===== src/rtl/user_obi_rr_arbiter.sv =====
// Round-robin arbiter that lets several OBI managers share one OBI subordinate.
// An in-order FIFO of grant winners steers each response back to the manager that issued the request.
module user_obi_rr_arbiter #(
  parameter int unsigned NumMgr    = 2,
  parameter int unsigned MaxTrans  = 2,
  parameter int unsigned AddrWidth = 32,
  parameter int unsigned DataWidth = 32,
  parameter int unsigned IdWidth   = 1
) (
  input  logic                          clk_i,
  input  logic                          rst_i,
  input  logic [NumMgr-1:0]             mgr_req_i,
  output logic [NumMgr-1:0]             mgr_gnt_o,
  input  logic [NumMgr*AddrWidth-1:0]   mgr_addr_i,
  input  logic [NumMgr-1:0]             mgr_we_i,
  input  logic [NumMgr*IdWidth-1:0]     mgr_aid_i,
  output logic [NumMgr-1:0]             mgr_rvalid_o,
  output logic [DataWidth-1:0]          mgr_rdata_o,
  output logic                          mgr_err_o,
  output logic [IdWidth-1:0]            mgr_rid_o,
  output logic                          sbr_req_o,
  input  logic                          sbr_gnt_i,
  output logic [AddrWidth-1:0]          sbr_addr_o,
  output logic                          sbr_we_o,
  output logic [IdWidth-1:0]            sbr_aid_o,
  input  logic                          sbr_rvalid_i,
  input  logic [DataWidth-1:0]          sbr_rdata_i,
  input  logic                          sbr_err_i,
  input  logic [IdWidth-1:0]            sbr_rid_i,
  output logic                          spurious_o
);

  localparam int unsigned IdxW = (NumMgr > 1) ? $clog2(NumMgr) : 1;
  localparam int unsigned PtrW = (MaxTrans > 1) ? $clog2(MaxTrans) : 1;
  localparam int unsigned CntW = $clog2(MaxTrans + 1);

  logic [IdxW-1:0] rr_ptr_q;
  logic [IdxW-1:0] winner;
  logic [IdxW-1:0] head;
  logic [IdxW-1:0] fifo_mem [MaxTrans];
  logic [PtrW-1:0] wr_ptr_q;
  logic [PtrW-1:0] rd_ptr_q;
  logic [CntW-1:0] count_q;
  logic            any_req;
  logic            full;
  logic            empty;
  logic            push;
  logic            pop;

  function automatic logic [PtrW-1:0] wrap_inc(input logic [PtrW-1:0] p);
    return (p == PtrW'(MaxTrans - 1)) ? '0 : p + 1'b1;
  endfunction

  // First requester at or after the priority pointer, wrapping mod NumMgr.
  always_comb begin : arbitrate
    int   cand;
    logic found;
    cand   = 0;
    found  = 1'b0;
    winner = '0;
    for (int i = 0; i < int'(NumMgr); i++) begin
      cand = int'(rr_ptr_q) + i;
      if (cand >= int'(NumMgr)) cand = cand - int'(NumMgr);
      if (!found && mgr_req_i[cand]) begin
        winner = IdxW'(cand);
        found  = 1'b1;
      end
    end
  end

  assign any_req    = |mgr_req_i;
  assign full       = (count_q == CntW'(MaxTrans));
  assign empty      = (count_q == '0);
  assign sbr_req_o  = any_req & ~full;
  assign push       = sbr_req_o & sbr_gnt_i;
  assign pop        = sbr_rvalid_i & ~empty;
  assign spurious_o = sbr_rvalid_i & empty;
  assign head       = fifo_mem[rd_ptr_q];

  always_comb begin
    sbr_addr_o   = '0;
    sbr_we_o     = 1'b0;
    sbr_aid_o    = '0;
    mgr_gnt_o    = '0;
    mgr_rvalid_o = '0;
    mgr_rdata_o  = '0;
    mgr_err_o    = 1'b0;
    mgr_rid_o    = '0;
    if (sbr_req_o) begin
      sbr_addr_o        = mgr_addr_i[int'(winner)*int'(AddrWidth) +: AddrWidth];
      sbr_we_o          = mgr_we_i[winner];
      sbr_aid_o         = mgr_aid_i[int'(winner)*int'(IdWidth) +: IdWidth];
      mgr_gnt_o[winner] = sbr_gnt_i;
    end
    if (pop) begin
      mgr_rvalid_o[head] = 1'b1;
      mgr_rdata_o        = sbr_rdata_i;
      mgr_err_o          = sbr_err_i;
      mgr_rid_o          = sbr_rid_i;
    end
  end

  // Storage only: validity is tracked by count_q, so the array needs no reset.
  always_ff @(posedge clk_i) begin
    if (push) fifo_mem[wr_ptr_q] <= winner;
  end

  always_ff @(posedge clk_i) begin
    if (rst_i) begin
      rr_ptr_q <= '0;
      wr_ptr_q <= '0;
      rd_ptr_q <= '0;
      count_q  <= '0;
    end else begin
      if (push) begin
        wr_ptr_q <= wrap_inc(wr_ptr_q);
        rr_ptr_q <= (winner == IdxW'(NumMgr - 1)) ? '0 : winner + 1'b1;
      end
      if (pop) rd_ptr_q <= wrap_inc(rd_ptr_q);
      case ({push, pop})
        2'b10:   count_q <= count_q + 1'b1;
        2'b01:   count_q <= count_q - 1'b1;
        default: count_q <= count_q;
      endcase
    end
  end

  assert property (@(posedge clk_i) disable iff (rst_i) $onehot0(mgr_gnt_o));
  assert property (@(posedge clk_i) disable iff (rst_i) $onehot0(mgr_rvalid_o));

endmodule


===== config.mk =====
export PLATFORM = ihp-sg13g2
export DESIGN_NAME = user_obi_rr_arbiter
export DESIGN_NICKNAME = d
export VERILOG_FILES = /design/src/rtl/user_obi_rr_arbiter.sv
export SDC_FILE = /design/constraint.sdc
export NUM_CORES = 1
export LEC_CHECK = 0
export CAP_MARGIN = 0
export CORE_MARGIN = 17
export CORE_UTILIZATION = 49
export CTS_CLUSTER_DIAMETER = 60
export DETAILED_ROUTE_END_ITERATION = 8
export DONT_BUFFER_PORTS = 1
export SYNTH_ARGS = -nofsm -noshare
export SYNTH_HDL_FRONTEND = slang
export SYNTH_SLANG_ARGS = --single-unit

===== constraint.sdc =====
create_clock -name clk_i -period 1.65 [get_ports clk_i]
set_clock_uncertainty 0.15 [all_clocks]
set_input_delay 0.2475 -clock clk_i [delete_from_list [all_inputs] [get_ports clk_i]]
set_output_delay 0.2475 -clock clk_i [all_outputs]
set_load 0.05 [all_outputs]

; ---- Yosys cells after proc, flatten, opt, wreduce, memory -nomap -nowiden
; Memory sizes are Yosys's and may differ from the RTL's. A register that Yosys moved wholly into a read port is not among the register bits.
; Index checks and enable logic that the tools add are counted.
[totals]
ram_bits = 2
elab_cells = 73
reg_bits = 5
inputBits = 108
out_inout_bits = 74
memories = 1
[mem_list]
columns = name, depth, word_bits, read_ports, rd_ports_with_merged_regs, wr, line
row1 = fifo_mem, 2, 1, 1, 1, 1, 40  ; logic [IdxW-1:0] fifo_mem [MaxTrans];
[op_classes]
add_sub_neg = 8
bitwise = 7
shifts = 2
n_lt_le_gt_ge = 8
eq_ne = 3
reduce_logical = 7
muxes = 33
[op_table]
columns = cell, count
row1 = $mux 32, 4
row2 = $lt 32x3->1 const B, 2
row3 = $shiftx 64x7->32, 1
row4 = $mux 1, 24
row5 = $and 1x1->1, 4
row6 = $eq 2x2->1 const B, 2
row7 = $lt 1x2->1 const B, 2
row8 = $mux 2, 2
row9 = $pmux 2 s2, 1
row10 = $add 1x1->1 const B, 3
row11 = $logic_and 1x1->1, 3
row12 = $sub 1x2->3 const B, 1
row13 = $sub 2x2->3 const B, 1
row14 = $add 1x1->2 const B, 1
row15 = $add 2x1->2 const B, 1
row16 = $and 2x2->2, 1
row17 = $demux 1 s1, 2
row18 = $eq 2x1->1 const B, 1
row19 = $ge 1x1->1 const B, 2
row20 = $ge 1x2->1 const B, 1
row21 = $ge 2x2->1 const B, 1
row22 = $logic_not 2->1, 1
row23 = $not 1->1, 2
row24 = $reduce_bool 2->1, 1
row25 = other kinds (4), 4

; ---- Longest topological paths before layout
; Gate-level depths: netlist of run 1.
[logic_depth]
depth_word = 15
ltp_mapped = 6
mapped_depth_nobuf = 5

; ---- Least setup slack after synthesis of run 1
; OpenSTA, ideal clock, no wires.
[synth_timing]
kind = in2out
startpoint = in mgr_req_i[0]
endpoint = out sbr_addr_o[10]
stages = 6
path_slack_ps = 284
t_required_ps = 1252
path_buffers = 2
t_arrival_ps = 969
cell_sequence = nand2b_1 > and2_1 > buf_4 > buf_8 > nand2_1 > a21oi_1
[synth_via]
elab_chain_cells = 9
elab_cells_between_ends = 15
cone_classes = shift (1) / mux (10) / bitwise (1) / reduce/logical (3)
[synth_lines]
columns = item, line
row1 = start: declaration, 12  ; input logic [NumMgr-1:0] mgr_req_i,
row2 = $mux 1 (implied by the code) (3 in a row), 64  ; if (!found && mgr_req_i[cand]) begin
row3 = $mux 1, 64
row4 = $logic_not 1->1, 64
row5 = $logic_and 1x1->1, 64
row6 = $mux 1, 64
row7 = $shiftx 64x7->32, 90  ; sbr_addr_o = mgr_addr_i[int'(winner)*int'(AddrWidth) +: AddrWidth];
row8 = $mux 32 (*), 89  ; if (sbr_req_o) begin
row9 = end: declaration, 23  ; output logic [AddrWidth-1:0] sbr_addr_o,
; Mark *: on every way between the ends. The rest lies on a longest branch, timed or not. The select of a mux whose other input is x is not followed.

; ---- Final worst setup path of run 1
[layout_timing]
startpoint = reg rr_ptr_q
endpoint = out sbr_addr_o[11]
[layout_via]
elab_chain_cells = 11
elab_cells_between_ends = 20
cone_classes = add/sub (3) / order compare (2) / shift (1) / mux (12) / reduce/logical (2)
[layout_lines]
columns = item, line
row1 = start: declaration, 37  ; logic [IdxW-1:0] rr_ptr_q;
row2 = start signal: assignment, 117  ; rr_ptr_q <= (winner == IdxW'(NumMgr - 1)) ? '0 : winner + 1'b1;
row3 = $sub 1x2->3 / $ge 1x2->1 (equally long branches), 63  ; if (cand >= int'(NumMgr)) cand = cand - int'(NumMgr);
row4 = $mux 32, 63
row5 = $mux 1 (implied by the code) (3 in a row), 64
row6 = $mux 1, 64
row7 = $logic_not 1->1, 64
row8 = $logic_and 1x1->1, 64
row9 = $mux 1 (*), 64
row10 = $shiftx 64x7->32 (*), 90
row11 = $mux 32 (*), 89
; Marked as above.

==> results of run 1 <==
## worst register-to-register path: stages, from the launching register on
cell	delay [ns]
dfrbpq_1	0.25
nand2b_1	0.12
nand3_1	0.21
nor2_1	0.09
buf_1	0.23
nor3_1	0.09
## cell families after synthesis
logic type	count (synthesis)	share of synthesized area
flip-flops	8	0.1877
multiplexers	4	0.03475
AO/OA/AOI/OAI	38	0.1677
other	1	0.003475
AND/OR/NAND/NOR	131	0.5022
XOR/XNOR	2	0.01390
buffers and inverters	17	0.09036
## area by class of cell
class,instances,area (µm²),share of cell area
Clock buffer,3,27.22,0.008134
Inverter,3,18.14,0.005423
Multi-Input combinational cell,175,1577,0.4713
Sequential cell,8,393.7,0.1177
Tie cell,8,58.06,0.01735
Timing Repair Buffer,77,1272,0.3802
## timing repair
action,4_1_cts,5_1_grt
hold buffers,1,0
pin swaps,0,5
endpoints found under the setup margin,24,24
gates resized for setup,13,26
endpoints found under the hold margin,4,0
setup buffers,0,4
## per-stage QoR
stage | hold WS, ns | area, µm² | total power (µW) | worst slack, ns
6_report | -0.005427 | 3346 | 973.6 | 0.03561
5_1_grt | 0.003409 | 3346 | 1008 | -0.02632
4_1_cts | 0.0001966 | 3172 | 936.1 | -0.02908
3_5_place_dp | 0.1536 | 3099 | 852.4 | -0.005885
3_3_place_gp | 0.1389 | 3092 | 838.4 | 0.1198
2_1_floorplan | 0.1248 | 2139 | 653.4 | 0.2836
## report_power, final
part | total (µW) | internal (µW) | switching [µW]
sequential | 303 | 293 | 9.82
clock | 79.2 | 36.0 | 43.2
combinational | 591 | 237 | 354
## placed cells by master (no fill, tap or decap), types with 2 or more instances in the layout
cell      Yosys  layout
nand3_1       2       2
a21oi_2       0       8
mux2_1        4       4
nor2b_1       3       2
and2_1       38      29
o21ai_1       2       2
buf_8         3      41
buf_2         7      18
tiehi         1       8
inv_1         2       2
or2_1         2       2
nand2_1      69      67
nand2_2       2       4
nor2_1       11      11
and2_2        0       9
buf_1         3      19
dfrbpq_1      8       7
a21oi_1      35      27
## worst max-delay path by stage
| stage | cells past startpoint | from | slack, ns | endpoint |
|---|---|---|---|---|
| floorplan | 6 | mgr_req_i[0] | 0.28 | sbr_addr_o[10] |
| global placement | 9 | mgr_req_i[0] | 0.12 | sbr_addr_o[15] |
| detailed placement | 6 | count_q[1]$_SDFFE_PP0P_ | -0.006 | mgr_rdata_o[20] |
| CTS | 6 | count_q[1]$_SDFFE_PP0P_ | -0.03 | mgr_rdata_o[23] |
| global route | 9 | rr_ptr_q$_SDFFE_PP0P_ | -0.03 | sbr_addr_o[14] |
| finish | 9 | rr_ptr_q$_SDFFE_PP0P_ | 0.04 | sbr_addr_o[11] |
## per-layer routing
layer	wire [µm]	track usage
Metal2	5071	0.3038
Metal3	3716	0.1460
Metal4	501	0
Metal5	0	0
==> summary.md, run 1 <==
| Metric | Value |
|---|---|
| Status | `complete, but fails checks` |
| Failing checks | `negative hold slack` |
| Crit end category | `output port` |
| DIE AREA | `a little under 10,000 µm²` |
| Worst Path Max Fanout | `8` |
| Clk sinks | `8` |
| LEAKAGE | `~0.078 µW` |
| DRC Markers | `0` |
| Tcrit/Tclk final | `0.9784` |
| Via density | `roughly 6.1` |
| Syn Inst Count | `between 200 and 250` |
| Crit path cell chain | `nand2b_2 -> and2_2 -> buf_8 -> buf_8 -> buf_8 -> buf_8 -> nand2_1 -> a21oi_2 -> buf_8` |
| Largest net degree at the start of global routing | `9` |
| Setup Viol. Count Final | `0` |
| Initial core utilization | `0.5329` |
| Drt pass-1 iters | `4` |
| RR Startpoint | `count_q[0]$_SDFFE_PP0P_` |
| Reg2reg end | `rr_ptr_q$_SDFFE_PP0P_` |
| Io pins | `~180` |
| Most common cell in the netlist | `nand2_1` |
| Area Growth Syn to Fin | `60.21%` |
| Setup slack, reg-to-reg | `~0.40 ns` |
| Number of synthesis warnings | `1` |
| Core Rows | `16` |
| GRT Overall Usage | `0.1074` |
| GRT overflow | `0` |
| #FFs+latches synth | `8` |
| Antenna diodes | `0` |
| Clock buffer depth | `2` |
| WL final | `a little over 9000 µm` |
| Clock-pin slew on the worst setup and hold paths | `around 0.05 ns` |
| Antenna Nets Post-Route | `0` |
| Initial antenna violation count | `0` |
| First-pass GRT wire length | `approximately 11,000 µm` |
| Worst R2R Path Depth | `5` |
| Worst slew pin tran | `0.2457 ns` |
| DP HPWL | `just under 8000 µm` |
| Layout cell share with drive strength beyond 1 | `0.3102` |
| Chip width | `approximately 100 µm` |
| # placed instances | `266` |
| GPL Wtd Cong | `a little over 0.6` |
| Hold EP | `rd_ptr_q$_SDFFE_PP0P_` |
| Final hold viol count | `1` |
| Synth area leader | `nand2_1` |
| Final min period | `approximately 1.6 ns` |
| Die height | `99.29 µm` |
| Peak supply drop | `2.849 mV` |
| P per Cell Area | `around 290 nW/µm²` |
| Highest Clock Rate | `0.6194 GHz` |
| WP buf/inv | `5` |
| DR iter-0 viols | `between 100 and 150` |
| Vias in the first global route | `1,444` |
| Kind of critical path | `flop to output port` |
| WHS | `-0.005427 ns` |
| Worst-skew pair later-pin latency | `about 0.15 ns` |
| Filler cells | `around 140` |
| Synth unique cells | `24` |
| Vias | `roughly 1,700` |
| Post-synth top cells | `69 x nand2_1, 38 x and2_1, 35 x a21oi_1` |
| Max cap viols | `0` |
| Max-fanout violation count | `0` |
| Delay-heaviest family, CP | `buffers and inverters` |
| Num CTS Buffers | `3` |
| Finished Layout Cells | `~270` |
| Hold Path Origin | `rst_i` |
| Hold crit path type | `primary input to flop` |
| Top post-synthesis cells by area | `nand2_1 24%, dfrbpq_1 19%, and2_1 17%` |
| Slew Limit Fails | `0` |
| Mapped Area | `2088 µm²` |
| Htree depth | `1` |
| Crit path arrival time | `roughly 1.2 ns` |
| Fin util | `0.8537` |
| Top cell type's share of synthesized area | `0.2398` |
| Buffers on Ports | `0` |
| Average wire per standard cell | `roughly 34 µm` |
| Setup TNS | `0 ns` |
| Register area share after synthesis | `0.1877` |
| Slew margin rel. | `0.9020` |
| CTS tree | `built` |
| Crit path top cell by count | `buf_8` |
| Most used flip-flop cell after synthesis | `dfrbpq_1` |
| Post-Syn Area per Cell | `10.39 µm²` |
| Well Taps | `0` |
| Post-layout nets | `around 380` |
| Clk Tree Root Cell | `buf_2` |
| CP max stage delay | `between 0.15 and 0.2 ns` |
| CP Data Required Time | `between 1 and 1.5 ns` |
| Critical Path Source Type | `flop` |
| Crit-path slowest cell | `dfrbpq_2` |
| Total core area | `3919 µm²` |
| Hold depth | `1` |
No activity file was read; power rests on OpenSTA's default activity.
==> run 2: changes to the inputs <==
PLACE_DENSITY = 0.69   (was default)
==> run 2 against run 1 <==
  * Register-to-register slack barely moved
  * Die area did not move
  * Critical endpoint is now sbr_addr_o[9]
  * Sequential cell count unchanged
  * Final area is 11% lower
  * Highest routed layer unchanged
  * Fmax increased by 5.0%
  * The run now ends clean
  * Clock-buffer cell count is the same
  * Final cell count shrank 4.0%
  * Critical path depth shrank 2
  * Non-clock buffer count shrank 11
  * Combinational power down 8.3%
==> summary.md, run 2 (same netlist as run 1, synthesis figures left out) <==
| Metric | Value |
|---|---|
| Status | `complete, no violations` |
| Power, Total | `921.4 µW (-5.4%)` |
| Max-fanout violation count | `0 (unchanged)` |
| Drt pass-1 iters | `4 (unchanged)` |
| Post-layout nets | `373 (-2.9%)` |
| Final min period | `1.537 ns (-0.07732 ns)` |
| Slew margin rel. | `0.9019 (about the same)` |
| Chip width | `99.29 µm (unchanged)` |
| GPL Wtd Cong | `0.6087 (+0.30%)` |
| Clk Tree Root Cell | `buf_2` |
| Delay-heaviest family, CP | `buffers and inverters` |
| Most frequent cells in the layout | `69 x nand2_1, 35 x a21oi_1, 29 x and2_1` |
| Io pins | `182 (unchanged)` |
| Slew Limit Fails | `0 (unchanged)` |
| Clk sinks | `8 (unchanged)` |
| Antenna diodes | `0 (unchanged)` |
| Final hold viol count | `0 (-1)` |
| Initial core utilization | `0.5329 (unchanged)` |
| Vias | `1,539 (-8.1%)` |
| Crit path arrival time | `1.14 ns (-0.08 ns)` |
| Peak supply drop | `3.457 mV (+21%)` |
| CP Data Required Time | `1.25 ns (about the same)` |
| Crit path cell chain | `nand2b_1 -> nand2_2 -> buf_2 -> buf_1 -> nand2_1 -> a21oi_1 -> buf_8` |
| CP max stage delay | `0.19 ns (about the same)` |
| DP HPWL | `7460 µm (-3.3%)` |
| Layout cell share with drive strength beyond 1 | `0.2243 (-0.08588)` |
| CTS tree | `built` |
| Antenna Nets Post-Route | `0 (unchanged)` |
| DR iter-0 viols | `66 (-47%)` |
| Highest Clock Rate | `0.6506 GHz (+5.0%)` |
| Worst Path Max Fanout | `8 (unchanged)` |
| DIE AREA | `9858 µm² (unchanged)` |
| GRT overflow | `0 (unchanged)` |
| Htree depth | `1 (unchanged)` |
| Worst slew pin tran | `0.2461 ns (+0.0003283 ns)` |
| RSZ-0062 raised after global routing | `false` |
| Setup Viol. Count Final | `0 (unchanged)` |
| Crit-path slowest cell | `dfrbpq_1` |
| WP buf/inv | `3 (-2)` |
| Setup TNS | `0 ns (unchanged)` |
| GRT Overall Usage | `0.1049 (-0.002502)` |
| WL final | `8297 µm (-11%)` |
| Die height | `99.29 µm (unchanged)` |
| Vias in the first global route | `1,413 (-2.1%)` |
| LEAKAGE | `0.08777 µW (+13%)` |
| Tcrit/Tclk final | `0.9316 (-0.04686)` |
| DRC Markers | `0 (unchanged)` |
| Levels on crit path | `7 (-2)` |
| Clock-pin slew on the worst setup and hold paths | `0.05 ns (about the same)` |
| Num CTS Buffers | `3 (unchanged)` |
| Worst R2R Path Depth | `5 (unchanged)` |
| P per Cell Area | `308.9 nW/µm² (+6.1%)` |
| Commonest non-fill, non-tap cell in the layout | `nand2_1` |
| First-pass GRT wire length | `11,150 µm (-2.9%)` |
| Critical Path Source Type | `flop` |
| Core Rows | `16 (unchanged)` |
| Max cap viols | `0 (unchanged)` |
| Fin util | `0.7611 (-0.09259)` |
| Area Growth Syn to Fin | `42.83%` |
| Buffers on Ports | `0 (unchanged)` |
| Average wire per standard cell | `31.55 µm (-6.9%)` |
| Largest net degree at the start of global routing | `9 (unchanged)` |
| Hold crit path type | `primary input to flop` |
| Kind of critical path | `flop to output port` |
| Clock buffer depth | `2 (unchanged)` |
| Worst-skew pair later-pin latency | `0.15 ns (about the same)` |
| Well Taps | `0 (unchanged)` |
| WHS | `0.1210 ns (+0.1264 ns)` |
| Hold depth | `3 (+2)` |
| Crit end category | `output port` |
| Via density | `5.852 (-4.3%)` |
| Initial antenna violation count | `0 (unchanged)` |
| Total core area | `3919 µm² (unchanged)` |
-- run 2: path summary, 6_finish.rpt --
kind                            from                      end  slack [ns]
min                     sbr_rvalid_i  count_q[1]$_SDFFE_PP0P_        0.12
min reg2reg    rr_ptr_q$_SDFFE_PP0P_    rr_ptr_q$_SDFFE_PP0P_        0.17
max reg2reg  count_q[0]$_SDFFE_PP0P_    rr_ptr_q$_SDFFE_PP0P_        0.40
max            rr_ptr_q$_SDFFE_PP0P_            sbr_addr_o[9]        0.11
-- run 2: area by class of cell --
type | instances | area, µm²
clock buffers | 3 | 27.22
fillers | 182 | 936.2
inverters | 3 | 18.14
repair buffers | 66 | 965.3
flip-flops and latches | 8 | 393.7
tie cells | 8 | 58.06
multi-input cells | 175 | 1520
-- run 2: worst register-to-register path, stage delays in order, from the launching register on --
cell      delay [ns]
dfrbpq_1        0.23
nand2b_1        0.12
nand3_1         0.21
nor2_1          0.09
buf_1           0.24
nor3_1          0.09
-- run 2: per-stage QoR --
stage                     worst slack [ns]  area, µm²  instances
after floorplan                     0.2836       2139        208
after global placement              0.1396       2874        255
after detailed placement           0.07146       2881        256
after CTS                          0.04156       2943        260
after global routing              0.007071       2983        263
final                               0.1129       2983        263
-- run 2: repair_timing --
action                     in CTS  in global routing
setup endpoints to repair       9                 17
hold endpoints to repair        5                  1
resized for setup               9                  5
setup buffers                   0                  2
pin swaps                       0                  1
hold buffers                    1                  1
-- run 2: report_power, final --
group / switching (µW) / internal [µW]
logic: 338 / 204
clock network: 40.6 / 35.9
registers: 9.48 / 293
total: 388 / 533
-- run 2: metal layers --
layer | GRT usage | vias up | share of wire | routed length (µm)
Metal1 | - | 763 | - | -
Metal5 | 0 | - | 0 | 0
Metal3 | 0.1532 | 46 | 0.44 | 3671
Metal4 | 0 | 0 | 0.024 | 195
Metal2 | 0.2826 | 730 | 0.53 | 4429
==> run 3: changes to the inputs <==
clock period = 1.76 ns   (was 1.65 ns; I/O delays follow)
==> run 3 against run 2 <==
  * Final cell count decreased by 1.1%
  * Register-to-register slack improved by 0.10 ns
  * Wire length decreased by 4.7%
  * Largest power group unchanged
  * Largest cell class unchanged
==> summary.md, run 3 (same netlist as run 1, synthesis figures left out) <==
| Metric | Value |
|---|---|
| Pre-CTS setup slack | `0.1225 ns (+0.05101 ns)` |
| Most frequent cells in the layout | `69 x nand2_1, 35 x a21oi_1, 30 x and2_1` |
| Slew margin rel. | `0.9015 (about the same)` |
| DIE AREA | `9858 µm² (unchanged)` |
| Post-layout nets | `370 (-0.80%)` |
| P per Cell Area | `292.9 nW/µm² (-5.2%)` |
| Antenna Nets Post-Route | `0 (unchanged)` |
| Chip width | `99.29 µm (unchanged)` |
| Setup Viol. Count Final | `0 (unchanged)` |
| Crit path arrival time | `1.24 ns (+0.10 ns)` |
| Clk Tree Root Cell | `buf_2` |
| Worst setup path endpoint | `sbr_addr_o[21]` |
| WP buf/inv | `5 (+2)` |
| Final min period | `1.654 ns` |
| GPL Wtd Cong | `0.6019 (-1.1%)` |
| Status | `complete, no violations` |
| Vias in the first global route | `1,371 (-3.0%)` |
| Critical path origin | `rr_ptr_q$_SDFFE_PP0P_` |
| Average wire per standard cell | `30.43 µm (-3.6%)` |
| CP max stage delay | `0.19 ns (about the same)` |
| Buffers on Ports | `0 (unchanged)` |
| Hold depth | `1 (-2)` |
| Delay-heaviest family, CP | `buffers and inverters` |
| Levels on crit path | `9 (+2)` |
| Crit-path slowest cell | `dfrbpq_1` |
| Final hold viol count | `0 (unchanged)` |
| Post-DP Area | `2696 µm² (-6.4%)` |
| Clock-pin slew on the worst setup and hold paths | `0.05 ns (about the same)` |
| Worst-skew pair later-pin latency | `0.15 ns (about the same)` |
| DP HPWL | `7088 µm (-5.0%)` |
| Largest net degree at the start of global routing | `9 (unchanged)` |
| Peak supply drop | `3.485 mV (+0.78%)` |
| CTS tree | `built` |
| DRC Markers | `0 (unchanged)` |
| Hold Path Origin | `rst_i` |
| Hold crit path type | `primary input to flop` |
| Crit end category | `output port` |
| Well Taps | `0 (unchanged)` |
| Core Rows | `16 (unchanged)` |
| Highest Clock Rate | `around 0.6 GHz` |
| Layout cell share with drive strength beyond 1 | `0.1962 (-0.02818)` |
| Via density | `5.715 (-2.3%)` |
| Crit path cell chain | `nand2b_1 -> nand2_2 -> buf_8 -> buf_8 -> buf_8 -> buf_2 -> nand2_1 -> a21oi_1 -> buf_4` |
| Io pins | `182 (unchanged)` |
| Tcrit/Tclk final | `0.9397` |
| DR iter-0 viols | `112 (+70%)` |
| LEAKAGE | `0.09074 µW (+3.4%)` |
| Total core area | `3919 µm² (unchanged)` |
| First-pass GRT wire length | `10,500 µm (-5.8%)` |
| Die height | `99.29 µm (unchanged)` |
| Antenna diodes | `0 (unchanged)` |
| Area Growth Syn to Fin | `33.54%` |
| Setup TNS | `0 ns (unchanged)` |
| Critical Path Source Type | `flop` |
| Max-fanout violation count | `0 (unchanged)` |
| Crit path top cell by count | `buf_8` |
| GRT Overall Usage | `0.09854 (-0.006308)` |
| Reg2reg end | `rr_ptr_q$_SDFFE_PP0P_` |
| GRT overflow | `0 (unchanged)` |
| RR Startpoint | `count_q[0]$_SDFFE_PP0P_` |
| RSZ-0062 raised after global routing | `true` |
| Htree depth | `1 (unchanged)` |
| Kind of critical path | `flop to output port` |
| WHS | `0.01840 ns (-0.1026 ns)` |
| Crit path setup slack, layout | `0.1060 ns (-0.006891 ns)` |
| WL final | `7911 µm (-4.7%)` |
| Clock buffer depth | `2 (unchanged)` |
| Final Instance Area | `2789 µm² (-6.5%)` |
| Commonest non-fill, non-tap cell in the layout | `nand2_1` |
| Worst R2R Path Depth | `5 (unchanged)` |
| Initial antenna violation count | `0 (unchanged)` |
| Worst Path Max Fanout | `8 (unchanged)` |
| Num CTS Buffers | `3 (unchanged)` |
| CP Data Required Time | `1.35 ns (+0.10 ns)` |
| Vias | `1,486 (-3.4%)` |
| Worst slew pin tran | `0.2470 ns (+0.0009580 ns)` |
| Max cap viols | `0 (unchanged)` |
| Slew Limit Fails | `0 (unchanged)` |
| Setup slack, reg-to-reg | `0.50 ns (+0.10 ns)` |
| Clk sinks | `8 (unchanged)` |
| Drt pass-1 iters | `4 (unchanged)` |
| Initial core utilization | `0.5329 (unchanged)` |
-- run 3: changes by cell type in the layout (fill, tap and decap cells not counted) --
cell           previous run  this run
dfrbpq_1                  7         8
and2_1                   29        30
buf_1                    22        26
dlygate4sd3_1             2         1
dfrbpq_2                  1         0
buf_4                     0        10
buf_8                    27        13
and2_2                    9         8
buf_2                    18        16
-- run 3: how the worst min path moves through the flow --
| stage | slack (ns) | end |
|---|---|---|
| 6_report | 0.02 | rr_ptr_q$_SDFFE_PP0P_ |
| 5_1_grt | 0.001 | rr_ptr_q$_SDFFE_PP0P_ |
| 4_1_cts | 0.004 | rd_ptr_q$_SDFFE_PP0P_ |
| 3_5_place_dp | 0.16 | rr_ptr_q$_SDFFE_PP0P_ |
| 3_3_place_gp | 0.14 | rr_ptr_q$_SDFFE_PP0P_ |
| 2_1_floorplan | 0.12 | rr_ptr_q$_SDFFE_PP0P_ |
-- run 3: layout make-up --
type	count	area [µm²]
Timing Repair Buffer	63	774.7
Sequential cell	8	391.9
Tie cell	8	58.06
Fill cell	205	1130
Clock buffer	3	27.22
Inverter	3	18.14
Multi-Input combinational cell	175	1519
-- run 3: what timing repair did --
action / CTS / global route
hold buffers: 0 / 1
hold endpoints to repair: 0 / 5
gates cloned: 0 / 0
setup buffers: 0 / 4
setup endpoints to repair: 9 / 17
gates resized for setup: 9 / 1
pin swaps: 0 / 3
-- run 3: per-layer routing --
| metal | global-route usage | wire length, µm | part of all wire | up-vias |
|---|---|---|---|---|
| Metal4 | 0 | 223 | 0.028 | 0 |
| Metal1 | - | - | - | 755 |
| Metal3 | 0.1471 | 3575 | 0.45 | 49 |
| Metal2 | 0.2615 | 4112 | 0.52 | 682 |
| Metal5 | 0 | 0 | 0 | - |
-- run 3: power by group --
group / switching [µW] / total [µW] / internal (µW)
logic: 308 / 461 / 153
clock network: 39.3 / 73.1 / 33.7
registers: 8.56 / 283 / 275
-- run 3: metrics by stage --
| stage | util | power (µW) | std cells |
|---|---|---|---|
| 2_1_floorplan | - | 612.5 | 208 |
| 3_3_place_gp | 0.6880 | 729.6 | 252 |
| 3_5_place_dp | 0.6880 | 739.4 | 252 |
| 4_1_cts | 0.6995 | 815.0 | 255 |
| 5_1_grt | 0.7116 | 854.6 | 260 |
| 6_report | 0.7116 | 816.9 | 260 |
